<file path="config.mk">
export PLATFORM = ihp-sg13g2
export DESIGN_NAME = shift_till_one_ctrl_flat
export DESIGN_NICKNAME = d
export VERILOG_FILES = /design/src/rtl/shift_till_one_ctrl_if.sv /design/src/rtl/shift_till_one_ctrl.sv /design/src/flat_wrapper.sv
export SDC_FILE = /design/constraint.sdc
export NUM_CORES = 1
export LEC_CHECK = 0
export BUFFER_PORTS_ARGS = -buffer_cell sg13g2_buf_2
export CORE_AREA = 18 18 81 84
export CTS_BUF_LIST = sg13g2_buf_8
export DETAILED_ROUTE_END_ITERATION = 6
export DIE_AREA = 0 0 99 102
export PLACE_DENSITY = 0.57
export SLEW_MARGIN = 30
export SYNTH_ARGS = -nofsm -noshare
export SYNTH_HDL_FRONTEND = slang
export SYNTH_SLANG_ARGS = --single-unit
</file>
<file path="constraint.sdc">
create_clock -name clk -period 1.3 [get_ports clk]
set_clock_uncertainty 0.05 [all_clocks]
set_input_delay 0.065 -clock clk [delete_from_list [all_inputs] [get_ports clk]]
set_output_delay 0.065 -clock clk [all_outputs]
set_load 0.01 [all_outputs]
</file>
<file path="src/rtl/shift_till_one_ctrl_if.sv">
// Request/result bundle for the shift-till-one trailing-zero counter.
// The requester drives the word, abort and result acceptance; the controller drives the rest.
interface shift_till_one_ctrl_if #(
  parameter int W  = 8,
  parameter int CW = $clog2(W) + 1
);
  logic          in_valid;
  logic          in_ready;
  logic [W-1:0]  dat;
  logic          clr;
  logic          out_valid;
  logic          out_ready;
  logic [CW-1:0] cnt;
  logic          zero;
  logic          busy;

  modport master (
    output in_valid, dat, clr, out_ready,
    input  in_ready, out_valid, cnt, zero, busy
  );

  modport slave (
    input  in_valid, dat, clr, out_ready,
    output in_ready, out_valid, cnt, zero, busy
  );
endinterface

</file>
<file path="src/rtl/shift_till_one_ctrl.sv">
// Sequential trailing-zero counter: shifts the latched word right until bit 0 is set.
// Define SHIFT_TILL_ONE_ZERO_SKIP_EN to send an all-zero word straight to DONE.
module shift_till_one_ctrl #(
  parameter int W  = 8,
  parameter int CW = $clog2(W) + 1
) (
  input  logic                 clk,
  input  logic                 rst_n,
  shift_till_one_ctrl_if.slave bus
);

`ifdef SHIFT_TILL_ONE_ZERO_SKIP_EN
  localparam bit ZERO_SKIP = 1'b1;
`else
  localparam bit ZERO_SKIP = 1'b0;
`endif

  typedef enum logic [1:0] {IDLE, SHIFT, DONE} state_t;

  state_t        state, nstate;
  logic [W-1:0]  sreg;
  logic [CW-1:0] cnt_q;
  logic          zero_q;
  logic          accept, step, dat_zero;

  assign dat_zero = (bus.dat == '0);

  always_ff @(posedge clk or negedge rst_n) begin
    if (!rst_n) state <= IDLE;
    else        state <= nstate;
  end

  // clr overrides everything, including a simultaneous accept or result handshake
  always_comb begin
    nstate = state;
    accept = 1'b0;
    step   = 1'b0;
    case (state)
      IDLE: begin
        if (bus.in_valid) begin
          accept = 1'b1;
          nstate = (ZERO_SKIP && dat_zero) ? DONE : SHIFT;
        end
      end
      SHIFT: begin
        if (sreg[0] || cnt_q == CW'(W)) nstate = DONE;
        else                            step   = 1'b1;
      end
      DONE: begin
        if (bus.out_ready) nstate = IDLE;
      end
      default: nstate = IDLE;
    endcase
    if (bus.clr) begin
      nstate = IDLE;
      accept = 1'b0;
      step   = 1'b0;
    end
  end

  always_ff @(posedge clk or negedge rst_n) begin
    if (!rst_n) begin
      sreg   <= '0;
      cnt_q  <= '0;
      zero_q <= 1'b0;
    end else if (bus.clr) begin
      sreg   <= '0;
      cnt_q  <= '0;
      zero_q <= 1'b0;
    end else if (accept) begin
      sreg   <= bus.dat;
      zero_q <= dat_zero;
      cnt_q  <= (ZERO_SKIP && dat_zero) ? CW'(W) : '0;
    end else if (step) begin
      sreg   <= sreg >> 1;
      cnt_q  <= cnt_q + CW'(1);
    end
  end

  assign bus.in_ready  = (state == IDLE);
  assign bus.out_valid = (state == DONE);
  assign bus.busy      = (state != IDLE);
  assign bus.cnt       = cnt_q;
  assign bus.zero      = zero_q;

endmodule

</file>
<file path="src/flat_wrapper.sv">
// flat-port wrapper written by rule: the top's interface ports become plain ports
module shift_till_one_ctrl_flat 
#(
  parameter int W  = 8,
  parameter int CW = $clog2(W) + 1
)
  (clk, rst_n, bus_in_valid, bus_dat, bus_clr, bus_out_ready, bus_in_ready, bus_out_valid, bus_cnt, bus_zero, bus_busy);
  shift_till_one_ctrl_if #(.W(W), .CW(CW)) bus_i ();
  input  logic clk;
  input  logic rst_n;
  input wire logic [$bits(bus_i.in_valid)-1:0] bus_in_valid;
  input wire logic [$bits(bus_i.dat)-1:0] bus_dat;
  input wire logic [$bits(bus_i.clr)-1:0] bus_clr;
  input wire logic [$bits(bus_i.out_ready)-1:0] bus_out_ready;
  output wire logic [$bits(bus_i.in_ready)-1:0] bus_in_ready;
  output wire logic [$bits(bus_i.out_valid)-1:0] bus_out_valid;
  output wire logic [$bits(bus_i.cnt)-1:0] bus_cnt;
  output wire logic [$bits(bus_i.zero)-1:0] bus_zero;
  output wire logic [$bits(bus_i.busy)-1:0] bus_busy;
  assign bus_i.in_valid = bus_in_valid;
  assign bus_i.dat = bus_dat;
  assign bus_i.clr = bus_clr;
  assign bus_i.out_ready = bus_out_ready;
  assign bus_in_ready = bus_i.in_ready;
  assign bus_out_valid = bus_i.out_valid;
  assign bus_cnt = bus_i.cnt;
  assign bus_zero = bus_i.zero;
  assign bus_busy = bus_i.busy;
  shift_till_one_ctrl #(.W(W), .CW(CW)) u_core (.clk(clk), .rst_n(rst_n), .bus(bus_i));
endmodule
</file>
**After elaboration in Yosys (flattened, before gate mapping)**

Index checks and enable logic that the tools add are counted.

- Output and inout port bits: 8
- Bits in registers: 15
- Bits of input ports: 13
- Word-level logic and storage cells: 37

- Add/sub/neg operators: 1
- Reduce and logical (&&, ||, !) cells: 7
- Equal/unequal tests: 6
- Multiplexer cells: 19

Operators with widths:

| kind | number |
|---|---|
| 8-bit two-way mux | 3 |
| 4-bit two-way mux | 3 |
| 8-bit zero test | 1 |
| 1-bit two-way mux | 8 |
| 2-bit two-way mux | 4 |
| 3-bit inequality test (second input constant) | 2 |
| 2-bit one-hot mux with 3 select lines | 1 |
| 4-bit by 1-bit adder with 4-bit output (second input constant) | 1 |
| 4-bit equality test (second input constant) | 1 |
| 2-bit nonzero test | 2 |
| 3-bit by 2-bit inequality test with 1-bit output (second input constant) | 1 |
| 3-bit AND reduction | 1 |
| 3-bit nonzero test | 1 |
| 2-bit by 1-bit equality test with 1-bit output (second input constant) | 1 |
| 2-bit equality test (second input constant) | 1 |
| 2-bit zero test | 1 |
| 1-bit logical OR | 1 |

**Depth between registers and ports, before layout**

Gate-level depths: netlist of the first run.

- Depth in word-level cells: 8
- Mapped depth: 6
- Depth with buffers taken out: 5

**Least setup slack after synthesis of the first run**

Ideal clock, no wire load.

- Path type: reg2reg
- Start point: reg u_core.state[0]
- End point: reg u_core.sreg[2]
- Clock period less this slack: 1.052 ns
- Path slack: 0.248 ns
- Buffers on the path: 1
- Arrival: 0.880 ns
- Required time: 1.128 ns
- Stages on the path, launching flop included: 7
- Library setup time: 0.122 ns
- Path through: dfrbpq_1 or2_2 buf_8 inv_8 a21o_2 a21oi_2 mux2_1

- Longest elaborated chain between the ends: 5
- Elaborated cells between the ends (all ways): 9
- Those cells by class: eq/ne (1); mux (6); reduce/logical (2)

Ends and longest elaborated chain:

| element | line | RTL |
|---|---|---|
| from (decl) | shift_till_one_ctrl.sv:20 | `state_t state, nstate;` |
| from (signal assigned) | shift_till_one_ctrl.sv:30 | `else state <= nstate;` |
| 2-bit zero test (*) | - |  |
| named net bus_in_ready | flat_wrapper.sv:15 | `output wire logic [$bits(bus_i.in_ready)-1:0] bus_in_ready;` |
| 1-bit two-way mux (*) | shift_till_one_ctrl.sv:38 | `case (state)` |
| 1-bit two-way mux (*) | shift_till_one_ctrl.sv:54 | `if (bus.clr) begin` |
| 8-bit two-way mux | shift_till_one_ctrl.sv:70 | `end else if (accept) begin` |
| 8-bit two-way mux | shift_till_one_ctrl.sv:66 | `end else if (bus.clr) begin` |
| to (signal assigned) | shift_till_one_ctrl.sv:71 | `sreg <= bus.dat;` |
| to (signal assigned) | shift_till_one_ctrl.sv:75 | `sreg <= sreg >> 1;` |
| to (decl) | shift_till_one_ctrl.sv:21 | `logic [W-1:0] sreg;` |

The timed path passes the listed nets; every way through them passes the cells marked *.
A chain may end at the register's enable or synchronous reset.

**Worst setup path after layout of the first run**

- Start point: reg u_core.state[0]
- End point: reg u_core.sreg[3]

- Longest elaborated chain between the ends: 5
- Elaborated cells between the ends (all ways): 9
- Those cells by class: eq/ne (1); mux (6); reduce/logical (2)

Ends and longest elaborated chain:

| element | line |
|---|---|
| 2-bit zero test | shift_till_one_ctrl.sv:38 |
| 1-bit two-way mux | shift_till_one_ctrl.sv:38 |
| 1-bit two-way mux | shift_till_one_ctrl.sv:54 |
| 8-bit two-way mux | shift_till_one_ctrl.sv:70 |
| 8-bit two-way mux | shift_till_one_ctrl.sv:66 |

Parallel ways exist; a longest one is shown, timed or not.

==> results of run 1 <==
-- layer usage --
metal	global-route usage, %	vias to the layer above	part of all wire [%]
Metal5	0	-	0
Metal4	0	0	1.1
Metal3	7.36	6	50
Metal2	10.1	332	49
Metal1	-	382	-
-- cells by family after synthesis --
group                     after synthesis  share of synthesized area [%]
buffers and inverters                   7                           5.03
DFF                                    15                           49.7
and+or+nand+nor                        30                           18.4
AOI/OAI and AO/OA                      25                           16.3
xor gates and xnor gates                2                           1.96
muxes                                   7                           8.59
-- sequential cells by signal, summed over array words and instances (netlist names) --
| register | cells |
|---|---|
| u_core.sreg | 8 |
| u_core.bus.cnt | 4 |
| u_core.state | 2 |
| u_core.bus.zero | 1 |
-- area by class of cell --
cell class,count,area [sq um]
flip-flops and latches,15,735
inverters,4,34.5
clock buffers,5,118
clock inverters,1,5.44
multi-input cells,64,670
fillers,249,2200
repair buffers,29,247
-- worst max-delay path, cell delays in order, from the launching register on --
cell      delay [ns]
dfrbpq_1        0.20
or2_2           0.17
inv_8           0.04
a21o_2          0.17
a21oi_2         0.17
mux2_1          0.20
-- synthesized netlist by cell type --
cell,instances,area [sq um]
a21o_1,1,12.7
a21o_2,1,14.5
a21oi_1,12,109
a21oi_2,1,14.5
buf_1,1,7.26
buf_2,1,9.07
buf_8,1,23.6
dfrbpq_1,15,735
inv_1,3,16.3
inv_8,1,18.1
mux2_1,7,127
nand2_1,2,14.5
nand2b_1,3,27.2
nand3_1,8,72.6
nand3b_1,2,25.4
nor2_1,6,43.5
nor2b_1,4,36.3
nor3_1,1,9.07
nor4_1,3,32.7
o21ai_1,10,90.7
or2_2,1,10.9
xnor2_1,2,29.0
-- layout by cell type, fill, tap and decap left out, drive strengths merged --
cell    netlist  routed
buf           3      34
dfrbpq       15      15
a21oi        13      13
o21ai        10      10
nand3         8       8
mux2          7       7
nor2          6       6
inv           4       5
nor2b         4       4
nand2b        3       3
nor4          3       3
nand3b        2       2
nand2         2       2
xnor2         2       2
a21o          2       2
or2           1       1
nor3          1       1
-- worst max-delay path by stage --
stage	startpoint	endpoint	slack, ns	cells after the start
after CTS	u_core.state[0]	u_core.sreg[3]	0.18	5
final	u_core.state[0]	u_core.sreg[3]	0.18	5
after global placement	u_core.state[0]	u_core.sreg[2]	0.22	5
after floorplan	u_core.state[0]	u_core.sreg[2]	0.25	6
after global routing	u_core.state[0]	u_core.sreg[3]	0.12	5
after detailed placement	u_core.state[0]	u_core.sreg[4]	0.19	5
-- through the flow --
step / hold WS [ns] / cells / total power, mW
after floorplan: 0.112 / 86 / 0.762
after global placement: 0.202 / 112 / 0.806
after detailed placement: 0.208 / 112 / 0.807
after CTS: 0.0625 / 118 / 1.23
after global routing: 0.0723 / 118 / 1.26
final: 0.0690 / 118 / 1.22
-- power groups by stage --
stage / Combinational [mW] / Sequential (mW) / Clock [mW]
finish: 0.126 / 0.676 / 0.414
floorplan: 0.0843 / 0.678 / 0
CTS: 0.127 / 0.676 / 0.424
global placement: 0.125 / 0.681 / 0
detailed placement: 0.126 / 0.681 / 0
global route: 0.140 / 0.679 / 0.443
==> results.json, run 1 <==
{
  "htreeDepth": 2,
  "postCtsSetupBuffers": 0,
  "required_ns": 1.27,
  "hold_class": "in2reg",
  "fin_ws_ns": 0.180,
  "num_rows": 17,
  "synth-seq-cells": 15,
  "finalHoldViolations": 0,
  "routed_wl_microns": 2810,
  "p_leak_nw": 147,
  "fanout_violations": 0,
  "worstReg2RegEnd": "u_core.sreg[3]",
  "grt_pass1_vias": 740,
  "post-place-ws_ns": 0.193,
  "final_max_slew_viol_count": 0,
  "seqPwrFrac_pct": 55.6,
  "overflow": 0,
  "intPower_mw": 1.01,
  "relSlewSlack_pct": 90.1,
  "vias_per_cell": 6.10,
  "p_sw_share_pct": 17.3,
  "p_comb_share_pct": 10.4,
  "ir_drop_uv": 12500,
  "tritoncts.num_buffers": 5,
  "worst_skew_pair.late_latency_ns": 0.14,
  "postLayoutCoreUtil_pct": 45.1,
  "start_util_pct": 36.9,
  "drv_cap": 0,
  "fin_setup_tns_ns": 0,
  "clk_pin_slew_ns": 0.02,
  "ys_seq_area_share_pct": 49.7,
  "critPathCaptureType": "flip-flop",
  "grt_max_degree": 9,
  "design_area_sq_um": 1810,
  "gp_congestion": 0.498,
  "rr_startpoint": "u_core.state[0]",
  "die_w_microns": 99,
  "cts-resized-gates": 0,
  "dr.pass1.iters": 4,
  "drt-metal2-wl_microns": 1370,
  "syn_to_final_growth_pct": 22.3,
  "fin_crit_sh_pct": 86.1,
  "syn-num-nets": 99,
  "synth_warnings": 1,
  "nWellTaps": 0,
  "drt_iter0_drc": 62,
  "reg2reg_depth": 5,
  "status": "complete, no violations",
  "core_region_area_sq_um": 4010,
  "synth_cell_types": 22,
  "cts_tree": "done",
  "top_level_ports": 21,
  "route.metal4.wl_microns": 31,
  "root_buffer": "buf_8",
  "setup_viol": 0,
  "hold_depth": 3,
  "placed_cell_area_sq_um": 1690,
  "antenna_found_initial": 0,
  "die_area_sq_um": 10100,
  "arrival_ns": 1.09,
  "drive_gt1_share_pct": 24.6,
  "layout.nets": 132,
  "whs_endpoint": "u_core.sreg[7]",
  "metal3_length_microns": 1410,
  "hold_start": "bus_dat[7]",
  "worst_pin_slew_ns": 0.247,
  "avgSynthCellArea_sq_um": 17.2,
  "vias": 720,
  "synthCells": 86,
  "rrSetupSlack_ns": 0.18,
  "p_per_area_nw_per_um2": 672,
  "switchingPower_mw": 0.210,
  "antenna_cells": 0,
  "die_h_microns": 102,
  "wl_per_cell_microns": 23.8,
  "dp_hpwl_microns": 2260,
  "rsz0062_at_grt": "false",
  "netlist_area_sq_um": 1480,
  "drc": 0,
  "cts_buffer_depth": 2,
  "critical_path_class": "reg2reg",
  "grt_pass1_wl_microns": 4510,
  "crit_fanout": 7,
  "globalRouteTotalUtil_pct": 4.31,
  "clkPwrFrac_pct": 34.0,
  "start_kind": "flip-flop",
  "min_period_ns": 1.12,
  "fmax_mhz": 893,
  "numClockSinks": 15,
  "drtAntennaViolNets": 0,
  "portBuffers": 20,
  "postCtsHoldBufs": 0
}
Power figures use the tool's default switching activity.
==> run 2, diff against run 1 <==
CORE_AREA = unset   (was 18 18 81 84)
CORE_MARGIN = 18   (was unset)
CORE_UTILIZATION = 30   (was unset)
DIE_AREA = unset   (was 0 0 99 102)
PLACE_DENSITY = 0.46   (was 0.57)
==> results.json, run 2 (same netlist as run 1, synthesis figures left out) <==
{
  "die_w_microns": 106,
  "ir_drop_uv": 1880,
  "fin_setup_tns_ns": 0,
  "wl_per_cell_microns": 26.7,
  "root_buffer": "buf_8",
  "critPathCaptureType": "flip-flop",
  "die_area_sq_um": 11300,
  "globalRouteTotalUtil_pct": 4.40,
  "vias_per_cell": 6.28,
  "grt_pass1_wl_microns": 5060,
  "layout_commonest_cell": "buf_2",
  "final_max_slew_viol_count": 0,
  "relSlewSlack_pct": 89.3,
  "nFillCells": 315,
  "start_util_pct": 31.2,
  "rsz0062_at_grt": "false",
  "grt_pass1_vias": 799,
  "regMostFlops": "u_core.sreg",
  "vias": 722,
  "status": "complete, no violations",
  "layout.nets": 129,
  "fin_crit_sh_pct": 86.6,
  "tritoncts.num_buffers": 5,
  "p_per_area_nw_per_um2": 680,
  "die_h_microns": 106,
  "num_rows": 18,
  "grt_max_degree": 9,
  "portBuffers": 20,
  "syn_to_final_growth_pct": 20.9,
  "crit_fanout": 6,
  "fanout_violations": 0,
  "routed_wl_microns": 3070,
  "numClockSinks": 15,
  "core_region_area_sq_um": 4740,
  "p_sw_share_pct": 17.4,
  "arrival_ns": 1.09,
  "overflow": 0,
  "layout_common_cells": "buf_2, dfrbpq_1, a21oi_1, o21ai_1, nand3_1",
  "postCtsHoldBufs": 0,
  "drc": 0,
  "placed_cell_area_sq_um": 1660,
  "intPower_mw": 1.00,
  "dp_hpwl_microns": 2440,
  "postCtsSetupBuffers": 0,
  "dr.pass1.iters": 4,
  "p_comb_share_pct": 10.4,
  "seqPwrFrac_pct": 55.7,
  "fmax_mhz": 888,
  "hold_class": "in2reg",
  "design_area_sq_um": 1790,
  "switchingPower_mw": 0.212,
  "p_leak_nw": 191,
  "top_level_ports": 21,
  "cts_tree": "done",
  "antenna_cells": 0,
  "min_period_ns": 1.13,
  "drive_gt1_share_pct": 25.2,
  "drv_cap": 0,
  "setup_viol": 0,
  "largest_reg_flops": 8,
  "clkPwrFrac_pct": 33.9,
  "start_kind": "flip-flop",
  "critical_path_class": "reg2reg",
  "htreeDepth": 2,
  "cts-resized-gates": 0,
  "nWellTaps": 0,
  "drtAntennaViolNets": 0,
  "regArea_sq_um": 735,
  "worst_skew_pair.late_latency_ns": 0.14,
  "gp_congestion": 0.510,
  "multi_input_area_sq_um": 670,
  "cts_buffer_depth": 2,
  "drt_iter0_drc": 39,
  "worst_pin_slew_ns": 0.268,
  "antenna_found_initial": 0,
  "finalHoldViolations": 0,
  "clk_pin_slew_ns": 0.02,
  "required_ns": 1.27,
  "holdWs_ns": 0.0473
}
[run 2: per-stage QoR]
stage	cells	utilization, %	power (mW)	setup WS, ns
5_1_grt	115	37.7	1.27	0.121
3_5_place_dp	109	35.1	0.807	0.190
4_1_cts	115	37.7	1.23	0.177
6_report	115	37.7	1.22	0.174
3_3_place_gp	109	35.1	0.808	0.203
2_1_floorplan	86	-	0.762	0.248
[run 2: layout make-up]
cell class	count	share of cell area, %
clock buffer	5	6.60
inverter	4	1.93
sequential	15	41.1
multi-input combinational	64	37.5
timing repair buffer	26	12.6
clock inverter	1	0.305
[run 2: path summary, 6_finish.rpt]
check / slack [ns] / end / depth (start not counted) / start
max reg2reg: 0.17 / u_core.sreg[4] / 5 / u_core.state[0]
min reg2reg: 0.26 / u_core.sreg[0] / 2 / u_core.sreg[1]
min: 0.05 / u_core.sreg[7] / 2 / bus_clr
max: 0.17 / u_core.sreg[4] / 5 / u_core.state[0]
max in group asynchronous: 0.75 / u_core.sreg[6] / 2 / rst_n
min in group asynchronous: 0.14 / u_core.bus.cnt[3] / 1 / rst_n
[run 2: power groups by stage]
| stage | clock network (mW) | registers, mW | logic (mW) |
|---|---|---|---|
| 2_1_floorplan | 0 | 0.678 | 0.0843 |
| 3_3_place_gp | 0 | 0.681 | 0.127 |
| 3_5_place_dp | 0 | 0.682 | 0.125 |
| 4_1_cts | 0.425 | 0.677 | 0.126 |
| 5_1_grt | 0.449 | 0.679 | 0.142 |
| 6_report | 0.413 | 0.677 | 0.126 |
[run 2: metal layers]
layer   vias up  routed length [microns]  GRT usage, %
Metal5        -                        0             0
Metal4        0                       35             0
Metal3        6                     1640          8.18
Metal2      340                     1390          9.54
Metal1      376                        -             -
[run 2: worst max-delay path, stage by stage, from the launching register on]
cell and delay (ns):
dfrbpq_1 0.20, or2_2 0.15, inv_8 0.03, a21o_2 0.17, a21oi_2 0.20, mux2_1 0.21
